--- src/rtl/keypad_scanner.sv ---
// 4x4 CHIP-8 hex keypad scanner: walks one active-low column at a time,
// samples the synchronized rows and debounces each of the 16 keys.
module keypad_scanner #(
   parameter int unsigned SCAN_DIV       = 1000,
   parameter int unsigned DEBOUNCE_SCANS = 4
) (
   input  logic        clk_in,
   input  logic        rst_in,
   input  logic [3:0]  row_in,
   output logic [3:0]  col_out,
   output logic [15:0] keys_out,
   output logic        any_key,
   output logic        key_event,
   output logic [3:0]  key_code
);

   localparam int unsigned DivW = (SCAN_DIV > 1) ? $clog2(SCAN_DIV) : 1;
   localparam int unsigned CntW = $clog2(DEBOUNCE_SCANS + 1);
   localparam logic [CntW-1:0] Thresh = CntW'(DEBOUNCE_SCANS);

   typedef enum logic [1:0] {StCol0, StCol1, StCol2, StCol3} state_e;

   state_e            state_q, state_d;
   logic [DivW-1:0]   div_q, div_d;
   logic [3:0]        sync1_q, sync1_d, sync2_q, sync2_d;
   logic [3:0]        col_q, col_d;
   logic [15:0]       keys_q, keys_d;
   logic [CntW-1:0]   cnt_q [16];
   logic [CntW-1:0]   cnt_d [16];
   logic              any_q, any_d;
   logic              event_q, event_d;
   logic [3:0]        code_q, code_d;
   logic              sample;
   logic [15:0]       rise;
   logic [3:0]        k_idx;
   logic              raw;

   function automatic logic [3:0] key_at(input logic [1:0] r, input logic [1:0] c);
      logic [3:0] k;
      case ({r, c})
         4'h0: k = 4'h1;  4'h1: k = 4'h2;  4'h2: k = 4'h3;  4'h3: k = 4'hC;
         4'h4: k = 4'h4;  4'h5: k = 4'h5;  4'h6: k = 4'h6;  4'h7: k = 4'hD;
         4'h8: k = 4'h7;  4'h9: k = 4'h8;  4'hA: k = 4'h9;  4'hB: k = 4'hE;
         4'hC: k = 4'hA;  4'hD: k = 4'h0;  4'hE: k = 4'hB;  4'hF: k = 4'hF;
      endcase
      return k;
   endfunction

   always_comb begin
      sync1_d = row_in;
      sync2_d = sync1_q;
      sample  = (div_q == DivW'(SCAN_DIV - 1));
      div_d   = sample ? '0 : div_q + 1'b1;
      state_d = state_q;
      if (sample) begin
         case (state_q)
            StCol0: state_d = StCol1;
            StCol1: state_d = StCol2;
            StCol2: state_d = StCol3;
            StCol3: state_d = StCol0;
         endcase
      end
      col_d          = 4'hF;
      col_d[state_d] = 1'b0;

      keys_d = keys_q;
      cnt_d  = cnt_q;
      rise   = '0;
      k_idx  = '0;
      raw    = 1'b0;
      // Only the four keys of the driven column are touched at its sample edge.
      for (int r = 0; r < 4; r++) begin
         k_idx = key_at(2'(r), state_q);
         raw   = ~sync2_q[r];
         if (sample) begin
            if (raw == keys_q[k_idx]) begin
               cnt_d[k_idx] = '0;
            end else if (cnt_q[k_idx] == Thresh - 1'b1) begin
               cnt_d[k_idx]  = '0;
               keys_d[k_idx] = raw;
               rise[k_idx]   = raw;
            end else begin
               cnt_d[k_idx] = cnt_q[k_idx] + 1'b1;
            end
         end
      end

      event_d = |rise;
      code_d  = code_q;
      for (int k = 15; k >= 0; k--) begin
         if (rise[k]) code_d = 4'(k);
      end
      any_d = |keys_d;
   end

   always_ff @(posedge clk_in) begin
      if (rst_in) begin
         state_q <= StCol0;
         div_q   <= '0;
         sync1_q <= 4'hF;
         sync2_q <= 4'hF;
         col_q   <= 4'b1110;
         keys_q  <= '0;
         cnt_q   <= '{default: '0};
         any_q   <= 1'b0;
         event_q <= 1'b0;
         code_q  <= '0;
      end else begin
         state_q <= state_d;
         div_q   <= div_d;
         sync1_q <= sync1_d;
         sync2_q <= sync2_d;
         col_q   <= col_d;
         keys_q  <= keys_d;
         cnt_q   <= cnt_d;
         any_q   <= any_d;
         event_q <= event_d;
         code_q  <= code_d;
      end
   end

   assign col_out   = col_q;
   assign keys_out  = keys_q;
   assign any_key   = any_q;
   assign key_event = event_q;
   assign key_code  = code_q;

endmodule

--- config.mk ---
export PLATFORM = asap7
export DESIGN_NAME = keypad_scanner
export DESIGN_NICKNAME = d
export VERILOG_FILES = /design/src/rtl/keypad_scanner.sv
export SDC_FILE = /design/constraint.sdc
export NUM_CORES = 1
export LEC_CHECK = 0
export BUFFER_PORTS_ARGS = -buffer_cell BUFx2_ASAP7_75t_R
export CAP_MARGIN = 25
export CELL_PAD_IN_SITES_DETAIL_PLACEMENT = 2
export CELL_PAD_IN_SITES_GLOBAL_PLACEMENT = 2
export CORE_UTILIZATION = 40
export CORNER = BC
export DETAILED_ROUTE_END_ITERATION = 8
export PLACE_DENSITY_LB_ADDON = 0.1
export SLEW_MARGIN = 20
export SYNTH_ARGS = -nofsm -noshare
export SYNTH_HDL_FRONTEND = slang
export SYNTH_SLANG_ARGS = --single-unit
--- constraint.sdc ---
# times in ps, capacitances in fF
create_clock -name clk_in -period 340 [get_ports clk_in]
set_input_delay 51 -clock clk_in [delete_from_list [all_inputs] [get_ports clk_in]]
set_output_delay 51 -clock clk_in [all_outputs]
set_load 2 [all_outputs]
Word-level counts from Yosys, hierarchy flattened
Index checks and enable logic that the tools add are counted.

Bits in registers: 94. Latch bits: 0. Memory bits (writable): 0. Memory bits (read-only): 0. Output and inout bits: 26. Word-level logic and storage cells: 208. Memories: 0.

Add/subtract/negate cells: 5. Multiply operators: 0. Div/mod/pow operators: 0. Order comparisons: 18. Equality and inequality tests: 12. Shift operators: 0. Multiplexer cells: 106. Bitwise gates (word level): 18. Reductions and logical operators: 21.

Operator list (number): two-way mux 48 bit (12); two-way mux 16 bit (24); bitwise AND 48 bit (4); bitwise mux 48 bit (4); NOT 48 bit (4); bitwise mux 16 bit (7); one-hot mux 4 bit (4 select lines) (4); binary-select mux 3 bit (select 4 bit) (4); demux 3 bit (select 4 bit) (4); two-way mux 3 bit (16); two-way mux 4 bit (8); OR reduction 16 bit (2); >= comparator 5 bit, second input constant (4); < comparator 4 x 5 -> 1 bit, second input constant (4); < comparator 5 x 1 -> 1 bit, second input constant (4); NOT 4 -> 5 bit (4); bitwise AND 16 bit (1); binary-select mux 1 bit (select 4 bit) (4); demux 1 bit (select 4 bit) (4); >= comparator 4 x 1 -> 1 bit, second input constant (4); nonzero test 15 bit (1); nonzero test 14 bit (1); adder 3 x 1 -> 3 bit, second input constant (4); equality test 3 x 2 -> 1 bit, second input constant (4); 21 further kinds (48).

Logic depth before layout (Yosys ltp)
Gate-level depths: netlist (run 1).

Depth after elaboration: 37. Gate-level depth with buffers: 11.

Least setup slack after synthesis (run 1)
Ideal clock, no wire load.

Path type: reg-to-reg. Start point: reg state_q[1]. End point: reg code_q[1], in the netlist key_code[1]. Library setup time: 15.0 ps. Arrival time: 269.0 ps. Setup slack: 56.0 ps. Cell stages (with the launch flop): 10. Period minus slack after synthesis: 284.0 ps. Path through: DFFHQNx1 -> INVx2 -> BUFx3 -> OA211x2 -> OR3x1 -> OR5x1 -> AO32x1 -> NAND3x1 -> OA211x2 -> OA21x2.

Word-level cells in the longest chain between the ends: 35. Elaborated cells on any way between the ends: 91. Classes of those cells: 8 x order compare; 11 x eq/ne; 60 x mux; 5 x bitwise; 7 x reduce/logical.

Ends and longest elaborated chain: start: declaration (line 23) `state_e state_q, state_d;`; start signal: assignment (line 98) `state_q <= StCol0;`; start signal: assignment (line 109) `state_q <= state_d;`; equality test 2 bit, or another cell as far along (line 40) `case ({r, c})`; one-hot mux 4 bit (4 select lines) (line 40); < comparator 4 x 5 -> 1 bit (implied by the code), or another cell as far along (line 81) `rise[k_idx] = raw;`; logical AND 1 bit (implied by the code) or binary-select mux 3 bit (select 4 bit) (tied branches) (line 81, 78); two-way mux 1 bit (implied by the code) or two-way mux 3 bit (tied branches) (line 81, 78); demux 1 bit (select 4 bit) or two-way mux 3 bit (tied branches) (line 81, 78); bitwise AND 16 bit (no source line) or equality test 3 x 2 -> 1 bit (tied branches); two-way mux 16 bit (line 78) `end else if (cnt_q[k_idx] == Thresh - 1'b1) begin`; [... 9 more ...]; two-way mux 16 bit (line 75) `if (sample) begin`; bitwise mux 16 bit (line 81); two-way mux 16 bit (line 78); two-way mux 16 bit (line 76) `if (raw == keys_q[k_idx]) begin`; two-way mux 16 bit * (line 75); two-way mux 4 bit (7 in a row) (line 91) `if (rise[k]) code_d = 4'(k);`; two-way mux 3 bit (4 in a row) (line 91); two-way mux 2 bit (2 in a row) (line 91); end signal: assignment (line 118) `code_q <= code_d;`; end: declaration (line 32) `logic [3:0] code_q, code_d;`.

Mark *: on every way between the ends. The rest lies on a longest branch, timed or not. The select of a mux whose other input is x is not followed. A chain may end at the register's enable or synchronous reset.

Worst setup path after layout (run 1)
Start point: reg state_q[0]. End point: reg code_q[3], in the netlist key_code[3].

Word-level cells in the longest chain between the ends: 29. Elaborated cells on any way between the ends: 85. Classes of those cells: 8 x order compare; 11 x eq/ne; 54 x mux; 5 x bitwise; 7 x reduce/logical.

Ends and longest elaborated chain (line): equality test 2 bit, or another cell as far along (40); one-hot mux 4 bit (4 select lines) (40); < comparator 4 x 5 -> 1 bit (implied by the code), or another cell as far along (81); logical AND 1 bit (implied by the code) or binary-select mux 3 bit (select 4 bit) (tied branches) (81, 78); two-way mux 1 bit (implied by the code) or two-way mux 3 bit (tied branches) (81, 78); demux 1 bit (select 4 bit) or two-way mux 3 bit (tied branches) (81, 78); bitwise AND 16 bit (no source line) or equality test 3 x 2 -> 1 bit (tied branches); two-way mux 16 bit (78); [... 7 more ...]; two-way mux 16 bit (78); two-way mux 16 bit (76); two-way mux 16 bit (75); bitwise mux 16 bit (81); two-way mux 16 bit (78); two-way mux 16 bit (76); two-way mux 16 bit * (75); two-way mux 4 bit (7 in a row) (91).

Marked as above.

==> results.json, run 1 <==
{
  "grt_max_degree": 66,
  "wl_per_cell_um": 2.66,
  "ys_top_cells_by_area": "DFFHQNx1, NAND2x1, OA211x2",
  "tightest_slew_ps": 144,
  "timing.final.crit_period_ps": 328,
  "cp.arrival_ps": 371,
  "vias": 5743,
  "syn_to_final_growth_pct": 6.18,
  "cts.hold.buffers_added": 0,
  "synth.most_common_cell": "DFFHQNx1",
  "nets": 634,
  "status": "completed",
  "synth_area_um2": 79.2,
  "coreArea_um2": 193,
  "tns_ps": 0,
  "combinationalPowerShare_pct": 3.1,
  "setup_viol": 0,
  "p_leak_nw": 57.4,
  "ys_async_sr_fraction_pct": 0,
  "timing_worst_setup_path_type": "register to register",
  "synth_seq_cells": 94,
  "fp.dieArea_um2": 258,
  "fin_cells": 735,
  "clock_path_buffers": 2,
  "insertion_delay_ps": 51,
  "drc_errors": 0,
  "gp_routability_congestion": 0.597,
  "clkPwrFrac_pct": 35.7,
  "cp.required_ps": 382,
  "yosys.cell_types.count": 39,
  "rsz0062_at_grt": "no",
  "rows": 51,
  "numCtsBuffers": 9,
  "via_per_inst": 7.81,
  "synth_nets": 617,
  "synth_common_cells": "DFFHQNx1, NAND2x1, OA211x2",
  "cts-resized-gates": 0,
  "ys_warn_count": 1,
  "grt_usage_pct": 9.28,
  "regArea_um2": 27.4,
  "slew_headroom_pct": 54.9,
  "reg2reg_slack_ps": 12,
  "cts.sinks": 94,
  "switchingPower_uw": 172,
  "grt_pass1_vias": 5677,
  "grt_pass1_wl_um": 3030,
  "h-tree-depth": 3,
  "nFillCells": 1188,
  "dp_hpwl_um": 1370,
  "start_util_pct": 41.0,
  "fp.dieW_um": 16.1,
  "io_pins": 32,
  "drtIter0Drc": 84,
  "cap_violations": 0,
  "postCtsSetupBuffers": 0,
  "avgSynthCellArea_um2": 0.130,
  "maxSlewViolCount": 0,
  "ys.flop_type": "DFFHQNx1",
  "multi_input_area_um2": 46.3,
  "syn_inst": 611,
  "yosysTopAreaCell": "DFFHQNx1",
  "holdCritPathClass": "input pin to register",
  "drive_gt1_share_pct": 37.8,
  "io_buffers": 31,
  "powerDensity_nw_per_um2": 8140,
  "ant_nets": 0,
  "period_share_pct": 96.5,
  "die-height_um": 16.1,
  "crit_path_start_kind": "register",
  "gr-total-overflow": 0,
  "power.share.switching_pct": 25.1,
  "final_core_util_pct": 43.5,
  "cp_max_fo": 34,
  "synth_top_area_share_pct": 34.6,
  "n_antenna_cell": 0,
  "placed_cells": 719,
  "skew_ps": 3.99,
  "yosysSeqAreaShare_pct": 34.6,
  "p_seq_share_pct": 61.3,
  "endpoint_kind": "register",
  "ir_worst_vdd_uv": 2180,
  "intPower_uw": 513,
  "cts_root_buffer": "BUFx4",
  "hold_viol_final": 0,
  "dr.pass1.iters": 4,
  "clk_pin_slew_ps": 23,
  "clock.fmax_mhz": 3050,
  "cts_tree": "built",
  "routed_wl_um": 1960
}
## placed cells by master, fill, tap and decap left out, types with 9 or more instances in the layout
| master | synthesis | final |
|---|---|---|
| INVx1 | 48 | 48 |
| AND2x2 | 41 | 41 |
| AND3x1 | 29 | 29 |
| AO21x1 | 20 | 20 |
| AOI21x1 | 10 | 10 |
| NOR2x1 | 22 | 22 |
| BUFx2 | 28 | 32 |
| OAI21x1 | 9 | 9 |
| OR3x1 | 24 | 24 |
| NAND2x1 | 80 | 80 |
| BUFx3 | 4 | 9 |
| OR2x2 | 16 | 16 |
| OA21x2 | 32 | 32 |
| AO211x2 | 19 | 19 |
| BUFx4 | 0 | 9 |
| OR4x1 | 9 | 9 |
| DFFHQNx1 | 94 | 94 |
| OA211x2 | 56 | 56 |
## state kept, by name, summed over array words and instances (netlist names)
name,cells
sync2_q,4
any_key,1
sync1_q,4
keys_out,16
cnt_q,48
key_code,4
div_q,10
col_out,4
state_q,2
key_event,1
## final cells by class
type / count / area share, %
Clock buffer: 12 / 1.46
Clock inverter: 4 / 0.433
Inverter: 50 / 2.67
Multi-Input combinational cell: 429 / 55.0
Sequential cell: 94 / 32.6
Tap cell: 102 / 3.54
Timing Repair Buffer: 44 / 4.32
## stage by stage
stage | instance area, um^2 | power (mW) | worst slack (ps) | hold slack [ps]
final | 84.1 | 0.685 | 12.0 | 11.4
after global routing | 84.1 | 0.703 | 9.93 | 7.52
after CTS | 84.1 | 0.692 | 31.2 | 9.29
after detailed placement | 82.5 | 0.458 | 28.5 | 30.8
after global placement | 82.5 | 0.458 | 33.2 | 30.6
after floorplan | 79.2 | 0.455 | 56.0 | 30.4
## logic make-up after synthesis
kind of cell	share of synthesized area, %
AOI/OAI and AO/OA	27.8
DFF	34.6
buffers and inverters	6.99
xor gates and xnor gates	1.82
and+or+nand+nor	28.8
## power groups by stage
stage               clock network, mW  registers (mW)  logic [mW]
floorplan                           0           0.435      0.0192
global placement                    0           0.437      0.0208
detailed placement                  0           0.437      0.0209
CTS                             0.251           0.420      0.0210
global route                    0.260           0.420      0.0221
finish                          0.244           0.420      0.0209
## critical path: stages (launching register included)
cell and delay [ps]:
DFFHQNx1 40, BUFx6f 22, INVx4 40, AO211x2 37, AO22x1 40, NOR3x1 30
AND3x1 26, AOI21x1 16, OA21x2 21, OA211x2 20
## worst paths after layout
path         startpoint     endpoint  cells past startpoint
max          state_q[0]  key_code[3]                      9
min           row_in[1]   sync1_q[1]                      2
max reg2reg  state_q[0]  key_code[3]                      9
min reg2reg  sync1_q[1]   sync2_q[1]                      1
## layer usage
layer | global-route usage (%) | routed length, um | vias to the layer above | share of wire, %
M2 | 21.8 | 849 | 3288 | 43
M7 | 0 | 0 | - | 0
M3 | 19.1 | 978 | 221 | 50
M5 | 2.72 | 45 | 0 | 2.3
M4 | 1.39 | 83 | 39 | 4.2
M6 | 0 | 0 | 0 | 0
M1 | - | - | 2195 | -
Power figures use the tool's default switching activity.
==> inputs of run 2 (changes only) <==
--- a/config.mk
+++ b/config.mk
@@ -5,6 +5,7 @@
 export SDC_FILE = /design/constraint.sdc
 export NUM_CORES = 1
 export LEC_CHECK = 0
+export ABC_AREA = 1
 export BUFFER_PORTS_ARGS = -buffer_cell BUFx2_ASAP7_75t_R
 export CAP_MARGIN = 25
 export CELL_PAD_IN_SITES_DETAIL_PLACEMENT = 2
@@ -13,7 +14,6 @@
 export CORNER = BC
 export DETAILED_ROUTE_END_ITERATION = 8
 export PLACE_DENSITY_LB_ADDON = 0.1
-export SLEW_MARGIN = 20
 export SYNTH_ARGS = -nofsm -noshare
 export SYNTH_HDL_FRONTEND = slang
 export SYNTH_SLANG_ARGS = --single-unit
==> results.json, run 2 <==
{
  "rows": 51,
  "synth_area_um2": 79.0,
  "maxSlewViolCount": 0,
  "fp.dieArea_um2": 258,
  "largest_register_ffs": 48,
  "grt_pass1_vias": 5450,
  "synth_common_cells": "INVx1, DFFHQNx1, NAND2x1",
  "coreArea_um2": 193,
  "p_leak_nw": 57.4,
  "nFillCells": 1261,
  "yosysSeqAreaShare_pct": 34.7,
  "io_buffers": 31,
  "gp_routability_congestion": 0.571,
  "cts_tree": "built",
  "status": "completed",
  "syn_inst": 646,
  "powerDensity_nw_per_um2": 8820,
  "regArea_um2": 27.4,
  "critPathLaunch": "state_q[1]",
  "setup_viol": 0,
  "routed_wl_um": 1900,
  "ys.flop_type": "DFFHQNx1",
  "cp_slowest_cell": "DFFHQNx1",
  "vias": 5374,
  "final_common_cell": "INVx1",
  "clock_path_buffers": 2,
  "crit_path_start_kind": "register",
  "gr-total-overflow": 0,
  "tns_ps": 0,
  "skew_ps": 3.99,
  "synth_nets": 652,
  "yosysTopAreaCell": "DFFHQNx1",
  "synth_top_area_share_pct": 34.7,
  "timing.final.crit_period_ps": 323,
  "die-height_um": 16.0,
  "grt_usage_pct": 9.20,
  "reg2reg_depth": 12,
  "hold_viol_final": 0,
  "numCtsBuffers": 9,
  "tightest_slew_ps": 110,
  "fp.dieW_um": 16.0,
  "whs_path_depth": 2,
  "clk_pin_slew_ps": 23,
  "dpl-instance-area_um2": 82.3,
  "top_register": "cnt_q",
  "clock.fmax_mhz": 3090,
  "timing_worst_setup_path_type": "register to register",
  "cp.required_ps": 380,
  "ys_warn_count": 1,
  "period_share_pct": 95.1,
  "postCtsSetupBuffers": 0,
  "synth_seq_cells": 94,
  "holdCritPathClass": "input pin to register",
  "drc_errors": 0,
  "final_cell_area_um2": 84.5,
  "cap_violations": 0,
  "synth.most_common_cell": "INVx1",
  "dp_hpwl_um": 1450,
  "multi_input_area_um2": 43.1,
  "n_antenna_cell": 0,
  "critPathMostFrequentCell": "OAI21x1",
  "grt_max_degree": 27,
  "critPathMaxStageDelay_ps": 60,
  "cts-resized-gates": 0,
  "cts_root_buffer": "BUFx4",
  "avgSynthCellArea_um2": 0.122,
  "endpoint_kind": "register",
  "ys_top_cells_by_area": "DFFHQNx1, AOI21x1, NAND2x1",
  "cp.arrival_ps": 363,
  "rsz0062_at_grt": "no",
  "syn_to_final_growth_pct": 6.98,
  "cts.sinks": 94,
  "wl_per_cell_um": 2.44,
  "via_per_inst": 6.89,
  "drive_gt1_share_pct": 27.9,
  "cts.hold.buffers_added": 0,
  "yosys.cell_types.count": 37,
  "io_pins": 32,
  "nets": 680,
  "drtIter0Drc": 76,
  "grt_pass1_wl_um": 2950,
  "dr.pass1.iters": 3,
  "insertion_delay_ps": 50,
  "cp_max_fo": 13,
  "layout_common_cells": "INVx1, DFFHQNx1, NAND2x1",
  "ant_nets": 0,
  "hold_start": "row_in[2]",
  "slew_headroom_pct": 65.5,
  "crit_path_cell_trace": "BUFx3 -> NAND2x2 -> OAI21x1 -> OAI21x1 -> XOR2x2 -> NOR2x2 -> AND2x4 -> NAND2x1 -> AND2x2 -> INVx1 -> AO21x1 -> AOI211x1",
  "ys_async_sr_fraction_pct": 0,
  "r2r_start": "state_q[1]",
  "start_util_pct": 41.0,
  "h-tree-depth": 3,
  "ir_worst_vdd_uv": 2280
}
==> run 2: worst paths after layout <==
| kind | to | slack, ps |
|---|---|---|
| worst max-delay path | key_code[3] | 17 |
| worst max register to register | key_code[3] | 17 |
| worst min-delay path | sync1_q[2] | 13 |
| worst min register to register | sync2_q[0] | 29 |
==> run 2: logic make-up (layout without fill, tap and decap cells) <==
family	after synthesis	count (layout)	share of synthesized area [%]
buf+inv	144	176	10.7
compound gates	178	178	24.6
flops	94	94	34.7
simple gates	225	225	28.9
xor+xnor	5	5	1.02
==> run 2: final cells by class <==
| cell class | count | area share, % |
|---|---|---|
| well taps | 102 | 3.52 |
| inverters | 116 | 6.30 |
| clock buffers | 12 | 2.21 |
| clock inverters | 3 | 0.311 |
| multi-input cells | 408 | 51.0 |
| repair buffers | 45 | 4.19 |
| flip-flops and latches | 94 | 32.5 |
==> run 2: critical path, delay by kind of cell, from the launching register on <==
family                 cells  cell delay [ps]
AND/OR/NAND/NOR            5              108
AO/OA/AOI/OAI              4               61
flip-flops                 1               60
buffers and inverters      2               43
XOR/XNOR                   1               34
==> run 2: stage by stage <==
| stage | cells | worst slack (ps) | hold WS [ps] | power, mW | utilization, % |
|---|---|---|---|---|---|
| floorplan | 646 | 59.1 | 30.4 | 0.454 | - |
| global placement | 765 | 23.1 | 30.5 | 0.457 | 42.8 |
| detailed placement | 765 | 17.6 | 30.9 | 0.458 | 42.8 |
| CTS | 780 | 18.0 | 10.6 | 0.750 | 43.9 |
| global route | 780 | 2.27 | 9.42 | 0.761 | 43.9 |
| finish | 780 | 16.8 | 13.5 | 0.745 | 43.9 |
==> run 2: per-layer routing <==
metal	wire length [um]	up-vias	part of all wire, %	GRT usage, %
M7	0	-	0	0
M6	0	0	0	0
M5	36	0	1.9	2.34
M4	67	34	3.5	1.44
M3	959	146	50	19.5
M2	836	3072	44	21.1
M1	-	2122	-	-
==> run 2: power breakdown <==
| part | leakage (nW) | internal [mW] | switching, mW |
|---|---|---|---|
| Combinational | 40.4 | 0.00729 | 0.0145 |
| Clock | 1.84 | 0.151 | 0.153 |
| Sequential | 15.1 | 0.415 | 0.00287 |
